--- config.mk ---
export PLATFORM = ihp-sg13g2
export DESIGN_NAME = op_dispatch_fsm
export DESIGN_NICKNAME = d
export VERILOG_FILES = /design/src/rtl/dispatch_pkg.sv /design/src/rtl/dispatch_timeout_ctr.sv /design/src/rtl/op_dispatch_fsm.sv
export SDC_FILE = /design/constraint.sdc
export NUM_CORES = 1
export LEC_CHECK = 0
export BUFFER_PORTS_ARGS = -buffer_cell sg13g2_buf_2
export CELL_PAD_IN_SITES_DETAIL_PLACEMENT = 1
export CELL_PAD_IN_SITES_GLOBAL_PLACEMENT = 1
export CORE_AREA = 20 20 113 116
export CTS_BUF_LIST = sg13g2_buf_4
export DETAILED_ROUTE_END_ITERATION = 6
export DIE_AREA = 0 0 133 136
export PLACE_DENSITY = 0.94
export RECOVER_POWER = 100
export SYNTH_ARGS = -nofsm -noshare
export SYNTH_HDL_FRONTEND = slang
export SYNTH_SLANG_ARGS = --single-unit
--- constraint.sdc ---
create_clock -name clk -period 3.9 [get_ports clk]
set_clock_uncertainty 0.2 [all_clocks]
set_input_delay 0.78 -clock clk [delete_from_list [all_inputs] [get_ports clk]]
set_output_delay 0.78 -clock clk [all_outputs]
set_load 0.05 [all_outputs]
--- src/rtl/dispatch_pkg.sv ---
// Shared types and constants for the op dispatch sequencer and related bus FSMs.
package dispatch_pkg;

  typedef enum logic [3:0] {
    StIdle   = 4'd0,
    StFetch  = 4'd1,
    StLatch  = 4'd2,
    StDecode = 4'd3,
    StStart  = 4'd4,
    StWait   = 4'd5,
    StNext   = 4'd6,
    StHalt   = 4'd7,
    StFault  = 4'd8
  } state_e;

  localparam logic [3:0] OP_HALT    = 4'hF;

  localparam logic [1:0] FC_NONE    = 2'b00;
  localparam logic [1:0] FC_ILLEGAL = 2'b01;
  localparam logic [1:0] FC_TIMEOUT = 2'b10;

endpackage

--- src/rtl/dispatch_timeout_ctr.sv ---
// Cycle counter with clear/enable that flags when the count equals TIMEOUT.
module dispatch_timeout_ctr #(
  parameter int unsigned TIMEOUT = 31
) (
  input  logic       clk,
  input  logic       reset,
  input  logic       clr_i,
  input  logic       en_i,
  output logic [7:0] count_o,
  output logic       hit_o
);

  localparam logic [7:0] Limit = 8'(TIMEOUT);

  logic [7:0] cnt_q, cnt_d;

  always_comb begin
    cnt_d = cnt_q;
    if (clr_i) begin
      cnt_d = 8'd0;
    end else if (en_i && (cnt_q != 8'hFF)) begin
      cnt_d = cnt_q + 8'd1;
    end
  end

  always_ff @(posedge clk) begin
    if (!reset) begin
      cnt_q <= 8'd0;
    end else begin
      cnt_q <= cnt_d;
    end
  end

  assign count_o = cnt_q;
  assign hit_o   = (cnt_q == Limit);

endmodule

--- src/rtl/op_dispatch_fsm.sv ---
// Instruction fetch/decode/dispatch sequencer driving start/done operation units.
// Optional DISPATCH_PERF_EN adds retired-instruction and worst-stall counters.
module op_dispatch_fsm
  import dispatch_pkg::*;
#(
  parameter int unsigned NUM_UNITS = 4,
  parameter int unsigned PC_W      = 8,
  parameter int unsigned INSTR_W   = 16,
  parameter int unsigned TIMEOUT   = 31
) (
  input  logic                 clk,
  input  logic                 reset,
  input  logic                 run_i,
  output logic                 mem_rd_o,
  output logic [PC_W-1:0]      mem_addr_o,
  input  logic [INSTR_W-1:0]   mem_data_i,
  output logic [INSTR_W-1:0]   ir_o,
  output logic [NUM_UNITS-1:0] unit_start_o,
  input  logic [NUM_UNITS-1:0] unit_done_i,
  input  logic [NUM_UNITS-1:0] pc_inc_i,
  output logic                 busy_o,
  output logic                 halted_o,
  output logic                 fault_o,
  output logic [1:0]           fault_code_o
`ifdef DISPATCH_PERF_EN
  ,
  output logic [15:0]          retired_cnt_o,
  output logic [7:0]           stall_max_o
`endif
);

  localparam int unsigned SelW = (NUM_UNITS > 1) ? $clog2(NUM_UNITS) : 1;

  state_e              state_q, state_d;
  logic [PC_W-1:0]     pc_q, pc_d;
  logic [INSTR_W-1:0]  ir_q, ir_d;
  logic [SelW-1:0]     sel_q, sel_d;
  logic                inc_seen_q, inc_seen_d;
  logic [1:0]          fault_code_q, fault_code_d;

  logic [3:0]          op;
  logic                done_sel, inc_sel;
  logic                ctr_clr, ctr_en, ctr_hit;
  logic [7:0]          ctr_count;

  assign op       = ir_q[INSTR_W-1 -: 4];
  assign done_sel = unit_done_i[sel_q];
  assign inc_sel  = pc_inc_i[sel_q];

  dispatch_timeout_ctr #(
    .TIMEOUT(TIMEOUT)
  ) u_timeout_ctr (
    .clk    (clk),
    .reset  (reset),
    .clr_i  (ctr_clr),
    .en_i   (ctr_en),
    .count_o(ctr_count),
    .hit_o  (ctr_hit)
  );

  always_comb begin
    state_d      = state_q;
    pc_d         = pc_q;
    ir_d         = ir_q;
    sel_d        = sel_q;
    inc_seen_d   = inc_seen_q;
    fault_code_d = fault_code_q;
    mem_rd_o     = 1'b0;
    unit_start_o = '0;
    ctr_clr      = 1'b0;
    ctr_en       = 1'b0;

    unique case (state_q)
      StIdle: begin
        if (run_i) state_d = StFetch;
      end
      StFetch: begin
        mem_rd_o = 1'b1;
        state_d  = StLatch;
      end
      StLatch: begin
        ir_d    = mem_data_i;
        state_d = StDecode;
      end
      StDecode: begin
        if (32'(op) < NUM_UNITS) begin
          sel_d   = SelW'(op);
          state_d = StStart;
        end else if (op == OP_HALT) begin
          state_d = StHalt;
        end else begin
          fault_code_d = FC_ILLEGAL;
          state_d      = StFault;
        end
      end
      StStart: begin
        unit_start_o[sel_q] = 1'b1;
        ctr_clr             = 1'b1;
        inc_seen_d          = 1'b0;
        state_d             = StWait;
      end
      StWait: begin
        ctr_en = 1'b1;
        // Exactly one PC step per instruction, whichever of pc_inc/done arrives first.
        if ((inc_sel || done_sel) && !inc_seen_q) begin
          pc_d       = pc_q + PC_W'(1);
          inc_seen_d = 1'b1;
        end
        if (done_sel) begin
          state_d = StNext;
        end else if (ctr_hit) begin
          fault_code_d = FC_TIMEOUT;
          state_d      = StFault;
        end
      end
      StNext: begin
        state_d = run_i ? StFetch : StIdle;
      end
      StHalt, StFault: begin
        state_d = state_q;
      end
      default: begin
        state_d = StIdle;
      end
    endcase
  end

  always_ff @(posedge clk) begin
    if (!reset) begin
      state_q      <= StIdle;
      pc_q         <= '0;
      ir_q         <= '0;
      sel_q        <= '0;
      inc_seen_q   <= 1'b0;
      fault_code_q <= FC_NONE;
    end else begin
      state_q      <= state_d;
      pc_q         <= pc_d;
      ir_q         <= ir_d;
      sel_q        <= sel_d;
      inc_seen_q   <= inc_seen_d;
      fault_code_q <= fault_code_d;
    end
  end

  assign mem_addr_o   = pc_q;
  assign ir_o         = ir_q;
  assign busy_o       = !((state_q == StIdle) || (state_q == StHalt) || (state_q == StFault));
  assign halted_o     = (state_q == StHalt);
  assign fault_o      = (state_q == StFault);
  assign fault_code_o = fault_code_q;

`ifdef DISPATCH_PERF_EN
  logic [15:0] retired_q, retired_d;
  logic [7:0]  stall_max_q, stall_max_d;

  always_comb begin
    retired_d   = retired_q;
    stall_max_d = stall_max_q;
    if ((state_q == StWait) && done_sel) begin
      if (retired_q != 16'hFFFF) retired_d = retired_q + 16'd1;
      if (ctr_count > stall_max_q) stall_max_d = ctr_count;
    end
  end

  always_ff @(posedge clk) begin
    if (!reset) begin
      retired_q   <= 16'd0;
      stall_max_q <= 8'd0;
    end else begin
      retired_q   <= retired_d;
      stall_max_q <= stall_max_d;
    end
  end

  assign retired_cnt_o = retired_q;
  assign stall_max_o   = stall_max_q;
`else
  logic unused_ctr_count;
  assign unused_ctr_count = ^ctr_count;
`endif

endmodule

Word level (Yosys, flattened, before mapping)

Index checks and enable logic that the tools add are counted.

Register bits after elaboration: 41
Bits of input ports: 27
Output and inout port bits: 34
Word-level logic and storage cells: 74

Add/subtract/negate cells: 2
Magnitude comparators: 3
Equality and inequality tests: 18
Muxes and demuxes: 24
Bitwise gates (word level): 2
Reductions and logical operators: 18

Operator list:

| kind                                                | number |
|---|---|
| one-hot mux 4 bit (8 select lines)                  | 1 |
| 2-to-1 mux 4 bit                                    | 6 |
| adder 8 x 1 -> 8 bit (second input constant)        | 2 |
| == test 4 x 3 -> 1 bit (second input constant)      | 4 |
| inequality test 2 bit (second input constant)       | 6 |
| == test 4 x 2 -> 1 bit (second input constant)      | 2 |
| == test 4 bit (second input constant)               | 2 |
| == test 8 x 5 -> 1 bit (second input constant)      | 1 |
| 2-to-1 mux 1 bit                                    | 8 |
| 2-to-1 mux 2 bit                                    | 4 |
| inequality test 8 bit (second input constant)       | 1 |
| AND reduction 2 bit                                 | 3 |
| AND reduction 5 bit                                 | 1 |
| binary-select mux 1 bit (select 2 bit)              | 2 |
| == test 4 x 1 -> 1 bit (second input constant)      | 1 |
| zero test 4 bit                                     | 1 |
| < comparator 4 x 3 -> 1 bit (second input constant) | 1 |
| one-hot mux 2 bit (2 select lines)                  | 1 |
| nonzero test 2 bit                                  | 2 |
| OR reduction 2 bit                                  | 2 |
| logical AND 1 bit                                   | 3 |
| logical OR 1 bit                                    | 3 |
| < comparator 2 x 3 -> 1 bit (second input constant) | 1 |
| inequality test 3 bit (second input constant)       | 1 |
| 6 further kinds                                     | 8 |

Logic depth before layout (Yosys ltp)

Gate-level depths: netlist (run 1).

Depth after elaboration: 6
Mapped depth: 8
Mapped depth without buffers: 5

Modules after synthesis

From an unflattened synthesis (run 1), not the netlist that was laid out.

Cells, all modules: 244
Area, all modules: 4291.0 um^2

Modules (own cells, without submodules):

| module               | times used | cells an instance | area an instance (um^2) |
|---|---|---|---|
| op_dispatch_fsm      | 1          | 193               | 3460.0 |
| dispatch_timeout_ctr | 1          | 51                | 831.0 |

Least setup slack after synthesis (run 1)

Ideal clock, no wire load.

Path type: flip-flop to output port
Start: register state_q[3]
End: output port unit_start_o[0]
Data arrival time: 1.187 ns
Data required time: 2.920 ns
Slack: 1.733 ns
Stages on the path, launching flop included: 6
Path buffers: 2
Cells stage by stage: dfrbpq_1 > buf_8 > nand2b_2 > or3_2 > buf_1 > nor3_1

Word-level cells in the longest chain between the ends: 2

RTL lines:

| what                   | RTL line               | source |
|---|---|---|
| start, declared        | op_dispatch_fsm.sv:34  | `state_e state_q, state_d;` |
| start signal, assigned | op_dispatch_fsm.sv:130 | `state_q <= StIdle;` |
| start signal, assigned | op_dispatch_fsm.sv:137 | `state_q <= state_d;` |
| == test 4 x 3 -> 1 bit | op_dispatch_fsm.sv:73  | `unique case (state_q)` |
| 2-to-1 mux 4 bit       | op_dispatch_fsm.sv:73  |  |
| end, declared          | op_dispatch_fsm.sv:18  | `output logic [NUM_UNITS-1:0] unit_start_o,` |

No other way between the ends.

Final worst setup path (run 1)

Start: register state_q[2]
End: output port unit_start_o[1]

The elaborated chain is that of the path after synthesis.

==> results by group, run 1 <==
Place
  • Post-DP HPWL: 7.13 mm
  • DP Area: 0.00463 mm^2
  • GPL Wtd Cong: 0.594
  • PortBufs: 60

STA
  • Final Cycle Share: 60.9%
  • Slew HR: 83.1%
  • RSZ-0062 raised after global routing: no
  • Slew Viols, Final: 0
  • TNS Setup: 0 ns
  • Fin crit period: 2.38 ns
  • Max-fanout violation count: 0
  • Final Setup Violations: 0
  • Fmax: 421 MHz
  • Worst-Margin Slew: 0.424 ns
  • Final Hold Fails: 0

Worst setup path
  • Worst EP arrival: 1.40 ns
  • Worst reg2reg startpoint: state_q[3]
  • Worst path max stage delay: 0.28 ns
  • Reg2reg path depth: 8
  • Critical Path Source Type: flop
  • Worst R2R End: ir_o[5]
  • R2R Setup Slk: 2.28 ns
  • CP Max Fanout: 8
  • CP max-delay cell: or3_1
  • Crit path kind: reg -> out
  • CP cell instances: nand2b_1 > or3_1 > nor3_1 > buf_1
  • Worst setup startpoint: state_q[2]
  • CP Capture Type: output pin
  • WP data required: 2.92 ns

Routing
  • WL/cell: 25.2 um
  • Starting DRC count in detailed routing: 131
  • DRT antenna net count: 0
  • Routed via count: 1870
  • Vias/cell: 5.44
  • Initial DRT Pass Iterations: 4
  • WL final: 8.67 mm
  • DRC Markers: 0

Min path
  • Cell depth of the worst hold path: 2
  • Hold EP: ir_o[11]
  • Hold_sp: ir_o[11]
  • Class of the worst hold path: reg -> reg

Floorplanning
  • Row cnt: 24
  • Initial Utilization: 45.7%
  • Die Width: 133 um
  • # Taps: 0
  • Core area: 0.00840 mm^2
  • DIE HEIGHT: 136 um
  • Die Footprint: 0.0181 mm^2
  • I/O pin count: 61

Yosys
  • YS warnings: 1
  • Most frequent cell after synthesis: nand2_1
  • Top post-synthesis cells by count: nand2_1 (42), dfrbpq_1 (41), a21oi_1 (24)
  • Top_reg_cell synth: dfrbpq_1
  • Sequential share of the synthesized area: 52.3%
  • Leading post-synthesis cells by cell area: dfrbpq_1 (52%), nand2_1 (7.9%), a21oi_1 (5.7%)
  • Avg Inst Size Synth: 16.8 um^2
  • Cell taking the most area after synthesis: dfrbpq_1
  • Netlist cell types: 34
  • Cells after Synth: 228
  • Top cell type's share of synthesized area: 52.3%
  • Synthesized cell area: 0.00384 mm^2
  • #FFs+latches synth: 41

Clock tree
  • CTS Hold Bufs: 0
  • Number of buffers created by CTS: 9
  • Worst-Skew Late Latency: 0.23 ns
  • Cts repair resizes: 0
  • Clk root buf: buf_4
  • CTS tree: done
  • Total number of clock tree sinks: 41
  • Clk buf depth: 2
  • CTS clk-pin slew, worst paths: 0.04 ns
  • H-tree lvl count: 3
  • Postcts setup bufs: 0

Global route
  • First-pass GRT wire length: 13.6 mm
  • Initial antenna violation count: 0
  • Vias in the first global route: 2024
  • Total global routing overflow: 0
  • Largest net degree at the start of global routing: 9
  • GRT Util Overall: 6.93%

Finish
  • Share of cells above drive strength 1: 11.3%
  • Antenna cells: 0
  • Layout net count: 366
  • Design Area, Final: 0.00472 mm^2
  • Layout area overhead: 22.9%

Job
  • Max-cap viol count: 0

Power and ir drop
  • VDD IR-drop max: 0.00302 V
  • Lkg Pwr: 206 nW
  • Cell Pwr Density: 239 mW/mm^2

Outcome
  • Outcome: complete, no violations
critical path: cells and delay by family, from the launching register on:
| family | cells | cell delay (ns) |
|---|---|---|
| flip-flops | 1 | 0.26 |
| AND/OR/NAND/NOR | 3 | 0.65 |
| buffers and inverters | 1 | 0.26 |
logic make-up (layout without fill, tap and decap cells):
kind of cell / Yosys count / in the layout / share of synthesized area (%)
buffers and inverters: 16 / 92 / 3.74
XOR/XNOR: 13 / 13 / 4.92
AND/OR/NAND/NOR: 124 / 124 / 28.7
multiplexers: 4 / 4 / 2.93
other: 1 / 41 / 0.189
flip-flops: 41 / 41 / 52.3
AO/OA/AOI/OAI: 29 / 29 / 7.14
layout make-up:
cell class | count | area, um^2
Clock inverter | 7 | 38.1
Fill cell | 630 | 3690
Tie cell | 41 | 298
Timing Repair Buffer | 69 | 548
Sequential cell | 41 | 2010
Clock buffer | 9 | 131
Inverter | 7 | 38.1
Multi-Input combinational cell | 170 | 1660
how the worst max path moves through the flow:
stage | to | slack, ns
floorplan | unit_start_o[0] | 1.73
global placement | unit_start_o[0] | 1.97
detailed placement | unit_start_o[3] | 1.93
CTS | unit_start_o[1] | 1.66
global route | unit_start_o[1] | 1.41
finish | unit_start_o[1] | 1.52
sequential cells by signal, indices dropped and copies added, names as in the netlist:
name / cells
state_q: 4
ir_o: 16
u_timeout_ctr.count_o: 8
mem_addr_o: 8
sel_q: 2
inc_seen_q: 1
fault_code_o: 2
metal layers:
| metal | global-route usage [%] | up-vias | wire, um |
|---|---|---|---|
| Metal1 | - | 999 | - |
| Metal2 | 17.5 | 846 | 4660 |
| Metal3 | 11.1 | 25 | 3920 |
| Metal4 | 0 | 0 | 83 |
| Metal5 | 0 | - | 0 |
placed cells by master, fill, tap and decap left out:
cell / netlist / routed
o21ai_1: 3 / 3
nor2_1: 21 / 22
tiehi: 1 / 41
nor3_1: 13 / 13
nand2b_2: 2 / 1
nor4_1: 4 / 5
inv_1: 6 / 14
nor2b_1: 1 / 1
nand2b_1: 1 / 2
nand2_1: 42 / 42
or2_1: 2 / 2
buf_2: 3 / 26
or3_1: 0 / 1
a221oi_1: 1 / 1
and4_1: 4 / 4
mux4_1: 2 / 2
xor2_1: 12 / 12
nand3b_1: 1 / 1
nor3_2: 1 / 1
nand2_2: 1 / 1
dfrbpq_1: 41 / 41
nand4_1: 9 / 9
and3_1: 1 / 1
mux2_1: 2 / 2
buf_4: 0 / 9
and2_1: 11 / 11
a21oi_1: 24 / 24
nand3_1: 7 / 7
buf_1: 4 / 43
a21oi_2: 1 / 1
xnor2_1: 1 / 1
metrics by stage:
| stage | setup slack [ns] | hold slack, ns | util, % | std cells | total power [mW] |
|---|---|---|---|---|---|
| 3_3_place_gp | 1.97 | 0.0875 | 55.1 | 328 | 0.957 |
| 6_report | 1.52 | 0.102 | 56.1 | 344 | 1.13 |
| 3_5_place_dp | 1.93 | 0.0966 | 55.1 | 328 | 0.963 |
| 5_1_grt | 1.41 | 0.124 | 56.1 | 344 | 1.18 |
| 2_1_floorplan | 1.73 | 0.0868 | - | 268 | 0.889 |
| 4_1_cts | 1.66 | 0.109 | 57.1 | 344 | 1.15 |
power breakdown:
group / internal, mW / switching (mW)
Combinational: 0.0771 / 0.198
Sequential: 0.633 / 0.0315
Clock: 0.0901 / 0.0983
Total: 0.801 / 0.327
Note: power is estimated with default switching activity, not from simulation.
==> run 2: changes to the inputs <==
--- a/config.mk
+++ b/config.mk
@@ -5,14 +5,15 @@
 export SDC_FILE = /design/constraint.sdc
 export NUM_CORES = 1
 export LEC_CHECK = 0
+export ABC_AREA = 1
 export BUFFER_PORTS_ARGS = -buffer_cell sg13g2_buf_2
 export CELL_PAD_IN_SITES_DETAIL_PLACEMENT = 1
 export CELL_PAD_IN_SITES_GLOBAL_PLACEMENT = 1
-export CORE_AREA = 20 20 113 116
+export CORE_AREA = 20 20 122 125
 export CTS_BUF_LIST = sg13g2_buf_4
 export DETAILED_ROUTE_END_ITERATION = 6
-export DIE_AREA = 0 0 133 136
-export PLACE_DENSITY = 0.94
+export DIE_AREA = 0 0 142 145
+export PLACE_DENSITY = 0.86
 export RECOVER_POWER = 100
 export SYNTH_ARGS = -nofsm -noshare
 export SYNTH_HDL_FRONTEND = slang
==> constraint.sdc (replaced) <==
create_clock -name clk -period 2.1 [get_ports clk]
set_clock_uncertainty 0.2 [all_clocks]
set_input_delay 0.42 -clock clk [delete_from_list [all_inputs] [get_ports clk]]
set_output_delay 0.42 -clock clk [all_outputs]
set_load 0.05 [all_outputs]
==> results by group, run 2 <==
Finish
  • Final Util: 45.4%
  • Layout area overhead: 23.9%
  • Multi-input combinational cell area: 0.00145 mm^2
  • Antenna cells: 0
  • Layout net count: 402
  • Commonest non-fill, non-tap cell in the layout: inv_1
  • Most frequent cells in the layout: inv_1 (49), dfrbpq_1 (41), tiehi (41), buf_1 (41), a21oi_1 (39)
  • Fillcell total: 811
  • Register Area: 0.00201 mm^2
  • Largest register FFs: 16
  • Share of cells above drive strength 1: 11.3%
  • Post-route insts no fill: 380

Yosys
  • Synthesized cell area: 0.00381 mm^2
  • Most frequent cell after synthesis: dfrbpq_1
  • Top post-synthesis cells by count: dfrbpq_1 (41), inv_1 (40), a21oi_1 (39)
  • Top_reg_cell synth: dfrbpq_1
  • Leading post-synthesis cells by cell area: dfrbpq_1 (53%), a21oi_1 (9.3%), o21ai_1 (6.2%)
  • #FFs+latches synth: 41
  • Cells after Synth: 262
  • Netlist cell types: 23
  • Avg Inst Size Synth: 14.5 um^2
  • Top cell type's share of synthesized area: 52.7%
  • Cell taking the most area after synthesis: dfrbpq_1
  • YS warnings: 1
  • Sequential share of the synthesized area: 52.7%

Global route
  • Largest net degree at the start of global routing: 9
  • GRT Util Overall: 5.68%
  • Vias in the first global route: 2031
  • Metal2 usage: 15.0%
  • Initial antenna violation count: 0
  • First-pass GRT wire length: 13.0 mm
  • GR peak layer: Metal2
  • Total global routing overflow: 0
  • Metal3 Use GR: 8.34%
  • GR Util Metal4: 0.0887%

Min path
  • Class of the worst hold path: reg -> reg

Place
  • PortBufs: 60
  • Placed insts: 364
  • GPL Wtd Cong: 0.543
  • Post-DP HPWL: 6.69 mm

Power and ir drop
  • Cell Pwr Density: 498 mW/mm^2
  • VDD IR-drop max: 0.00466 V
  • Lkg Pwr: 325 nW

Floorplanning
  • # Taps: 0
  • Die Footprint: 0.0206 mm^2
  • Die Width: 142 um
  • Core area: 0.0104 mm^2
  • Initial Utilization: 36.7%
  • Row cnt: 27
  • I/O pin count: 61
  • DIE HEIGHT: 145 um

STA
  • Final Cycle Share: 84.2%
  • Max-fanout violation count: 0
  • Final Setup Violations: 0
  • Fmax: 566 MHz
  • Fin crit period: 1.77 ns
  • Final Hold Fails: 0
  • TNS Setup: 0 ns
  • Worst-Margin Slew: 0.336 ns
  • RSZ-0062 raised after global routing: no
  • Slew HR: 86.6%
  • Slew Viols, Final: 0

Job
  • Max-cap viol count: 0

Worst setup path
  • WP data required: 1.48 ns
  • CP Max Fanout: 7
  • Worst EP arrival: 1.15 ns
  • CP Capture Type: output pin
  • Critical Path Source Type: flop
  • Worst path max stage delay: 0.24 ns
  • CP cell instances: inv_4 > nor2_2 > nand2_1 > nor3_1 > buf_1
  • CP max-delay cell: buf_1
  • Crit path kind: reg -> out

Clock tree
  • Clk root buf: buf_4
  • H-tree lvl count: 3
  • CTS Hold Bufs: 0
  • Postcts setup bufs: 0
  • CTS clk-pin slew, worst paths: 0.04 ns
  • CTS tree: done
  • Worst-Skew Late Latency: 0.23 ns
  • Cts repair resizes: 0
  • Clk buf depth: 2
  • Number of buffers created by CTS: 9
  • Total number of clock tree sinks: 41

Routing
  • WL/cell: 21.5 um
  • Initial DRT Pass Iterations: 4
  • DRT antenna net count: 0
  • WL final: 8.19 mm
  • Vias/cell: 5.02
  • DRC Markers: 0
  • Routed via count: 1908
  • Starting DRC count in detailed routing: 59

Outcome
  • Outcome: complete, no violations
-- run 2: changes by cell type after synthesis, sizes merged, moves of 4 or more --
cell / delta
and4: -4
o21ai: +23
a21oi: +14
and2: -9
nand3: +7
inv: +38
nand2: -7
xor2: -11
nor2b: +7
nand4: -8
-- run 2: critical path, delay by kind of cell, from the launching register on --
kind | cells | cell delay, ns
flip-flops | 1 | 0.21
AND/OR/NAND/NOR | 3 | 0.43
buffers and inverters | 2 | 0.27
-- run 2: worst paths after layout --
kind,start,endpoint,slack [ns],cells after the start
worst max-delay path,state_q[2],unit_start_o[1],0.33,5
worst min-delay path,u_timeout_ctr.count_o[3],u_timeout_ctr.count_o[3],0.08,2
worst max register to register,u_timeout_ctr.count_o[0],u_timeout_ctr.count_o[1],0.52,10
worst min register to register,u_timeout_ctr.count_o[3],u_timeout_ctr.count_o[3],0.08,2
-- run 2: per-layer routing --
layer   vias up  routed length, um  share of wire [%]
Metal1     1068                  -                  -
Metal2      825               4660                 57
Metal3       15               3400                 41
Metal4        0                128                1.6
Metal5        -                  0                  0
-- run 2: cells by family after synthesis --
kind of cell / Yosys count / synth area share [%]
buf+inv: 51 / 8.19
compound gates: 65 / 15.5
flops: 41 / 52.7
simple gates: 103 / 23.0
other cells: 1 / 0.191
xor+xnor: 1 / 0.381
-- run 2: through the flow --
stage	instance area [um^2]	setup WS [ns]	hold slack (ns)	power [mW]
6_report	4720	0.333	0.0843	2.35
5_1_grt	4720	0.215	0.108	2.48
4_1_cts	4820	0.346	0.0896	2.42
3_5_place_dp	4660	0.536	0.0765	2.06
3_3_place_gp	4660	0.593	0.0760	2.04
2_1_floorplan	4100	0.507	0.0615	1.83
-- run 2: area by class of cell --
type / count / area share (%)
tie cells: 41 / 6.31
multi-input cells: 169 / 30.7
flip-flops and latches: 41 / 42.6
repair buffers: 68 / 11.5
inverters: 45 / 5.38
clock buffers: 9 / 2.77
clock inverters: 7 / 0.807
-- run 2: power breakdown --
part / switching [mW] / internal (mW) / total, mW
Sequential: 0.0725 / 1.26 / 1.33
Combinational: 0.495 / 0.175 / 0.671
Clock: 0.182 / 0.167 / 0.350
==> run 3: changes to the inputs <==
--- a/config.mk
+++ b/config.mk
@@ -9,11 +9,11 @@
 export BUFFER_PORTS_ARGS = -buffer_cell sg13g2_buf_2
 export CELL_PAD_IN_SITES_DETAIL_PLACEMENT = 1
 export CELL_PAD_IN_SITES_GLOBAL_PLACEMENT = 1
-export CORE_AREA = 20 20 122 125
+export CORE_AREA = 20 20 117 120
 export CTS_BUF_LIST = sg13g2_buf_4
 export DETAILED_ROUTE_END_ITERATION = 6
-export DIE_AREA = 0 0 142 145
-export PLACE_DENSITY = 0.86
+export DIE_AREA = 0 0 137 140
+export PLACE_DENSITY = 0.9
 export RECOVER_POWER = 100
 export SYNTH_ARGS = -nofsm -noshare
 export SYNTH_HDL_FRONTEND = slang
==> constraint.sdc (replaced) <==
create_clock -name clk -period 1.7 [get_ports clk]
set_clock_uncertainty 0.2 [all_clocks]
set_input_delay 0.34 -clock clk [delete_from_list [all_inputs] [get_ports clk]]
set_output_delay 0.34 -clock clk [all_outputs]
set_load 0.05 [all_outputs]
==> results by group, run 3 (synthesized netlist as in run 2, its figures left out) <==
Outcome
  • Outcome: complete, no violations

Worst setup path
  • Reg2reg path depth: 7
  • Critical Path Source Type: flop
  • WP buf/inv: 2
  • R2R Setup Slk: 0.13 ns
  • CP Capture Type: flop
  • Crit path kind: reg -> reg
  • Worst reg2reg startpoint: state_q[2]
  • WP data required: 1.60 ns
  • Worst R2R End: ir_o[1]
  • Family with the most delay on the worst path: simple AND/OR/NAND/NOR gates
  • CP Max Fanout: 8
  • CP max-delay cell: nor2_1
  • Worst EP arrival: 1.47 ns
  • CP cell instances: nor2_1 > nand2b_1 > nor2_1 > buf_1 > buf_1 > o21ai_1 > a21oi_1
  • Worst path max stage delay: 0.29 ns

Clock tree
  • Worst-Skew Late Latency: 0.23 ns
  • Clk root buf: buf_4
  • Clk buf depth: 2
  • CTS tree: done
  • Total number of clock tree sinks: 41
  • Number of buffers created by CTS: 9
  • CTS clk-pin slew, worst paths: 0.04 ns
  • CTS Hold Bufs: 0
  • H-tree lvl count: 3

Place
  • Place WS: 0.194 ns
  • GPL Wtd Cong: 0.541
  • DP Area: 0.00469 mm^2
  • Post-DP HPWL: 7.09 mm
  • PortBufs: 60

Min path
  • Cell depth of the worst hold path: 3
  • Hold_sp: mem_data_i[8]
  • Hold EP: ir_o[8]
  • Class of the worst hold path: in -> reg

STA
  • TNS Setup: 0 ns
  • Final worst slack: 0.127 ns
  • RSZ-0062 raised after global routing: no
  • Slew HR: 86.3%
  • Slew Viols, Final: 0
  • Worst-Margin Slew: 0.344 ns
  • Fin crit period: 1.57 ns
  • Hold slack: 0.0797 ns
  • Fmax: 636 MHz
  • Max-fanout violation count: 0
  • Final Hold Fails: 0
  • Final Cycle Share: 92.5%
  • Final Setup Violations: 0

Power and ir drop
  • Lkg Pwr: 243 nW
  • Pint: 1.99 mW
  • Switching share of total power: 32.1%
  • Cell Pwr Density: 613 mW/mm^2
  • Combinational share of power: 29.1%
  • Total Power: 2.93 mW
  • P_sw: 0.942 mW
  • VDD IR-drop max: 0.00902 V
  • Sequential power share: 56.3%
  • Clock share of power: 14.5%

Job
  • Max-cap viol count: 0

Floorplanning
  • Die Width: 137 um
  • Row cnt: 25
  • Core area: 0.00912 mm^2
  • Initial Utilization: 41.8%
  • Die Footprint: 0.0192 mm^2
  • DIE HEIGHT: 140 um
  • # Taps: 0
  • I/O pin count: 61

Finish
  • Commonest non-fill, non-tap cell in the layout: inv_1
  • Most frequent cells in the layout: inv_1 (47), buf_1 (42), dfrbpq_1 (41), tiehi (41), a21oi_1 (39)
  • Share of cells above drive strength 1: 13.5%
  • Layout area overhead: 25.7%
  • Largest register FFs: 16
  • Design Area, Final: 0.00479 mm^2
  • Antenna cells: 0
  • Layout net count: 407

Global route
  • First-pass GRT wire length: 13.3 mm
  • Total global routing overflow: 0
  • GRT Util Overall: 6.16%
  • Initial antenna violation count: 0
  • Vias in the first global route: 2079
  • Largest net degree at the start of global routing: 9

Routing
  • DRT antenna net count: 0
  • WL final: 8.39 mm
  • Routed via count: 1933
  • Vias/cell: 5.02
  • Initial DRT Pass Iterations: 4
  • Starting DRC count in detailed routing: 141
  • WL/cell: 21.8 um
  • DRC Markers: 0
-- run 3: timing repair --
item                       4_1_cts  5_1_grt
resized for setup                0        1
setup endpoints to repair        0        3
setup buffers                    0        0
-- run 3: power by group through the flow --
stage | Combinational, mW | Clock (mW) | Sequential (mW)
final | 0.855 | 0.427 | 1.65
after global routing | 0.928 | 0.478 | 1.67
after CTS | 0.897 | 0.443 | 1.66
after detailed placement | 0.895 | 0 | 1.67
after global placement | 0.860 | 0 | 1.66
after floorplan | 0.402 | 0 | 1.86
-- run 3: worst max-delay path by stage --
| stage | from | endpoint | slack, ns | depth (start not counted) |
|---|---|---|---|---|
| after detailed placement | state_q[2] | ir_o[1] | 0.19 | 7 |
| after CTS | state_q[2] | unit_start_o[1] | 0.04 | 5 |
| after global routing | state_q[2] | ir_o[1] | 0.03 | 7 |
| after floorplan | state_q[2] | unit_start_o[1] | 0.19 | 4 |
| final | state_q[2] | ir_o[1] | 0.13 | 7 |
| after global placement | unit_done_i[3] | fault_code_o[1] | 0.30 | 9 |
-- run 3: per-layer routing --
layer	track usage, %	vias to the layer above	wire length (um)	part of all wire (%)
Metal1	-	1076	-	-
Metal2	16.8	845	4880	58
Metal3	8.93	12	3470	41
Metal4	0	0	35	0.42
Metal5	0	-	0	0
-- run 3: worst register-to-register path: stages (launching register included) --
cell	delay (ns)
dfrbpq_1	0.21
nor2_1	0.15
nand2b_1	0.11
nor2_1	0.29
buf_1	0.15
buf_1	0.16
o21ai_1	0.08
a21oi_1	0.09
-- run 3: layout make-up --
type / instances / area [um^2]
fillers: 698 / 4330
flip-flops and latches: 41 / 2010
multi-input cells: 169 / 1460
repair buffers: 73 / 586
tie cells: 41 / 298
inverters: 45 / 265
clock buffers: 9 / 131
clock inverters: 7 / 38.1
-- run 3: per-stage QoR --
stage | util, % | instances
after floorplan | - | 302
after global placement | 51.4 | 368
after CTS | 53.3 | 385
final | 52.5 | 385
after global routing | 52.5 | 385
after detailed placement | 51.4 | 369
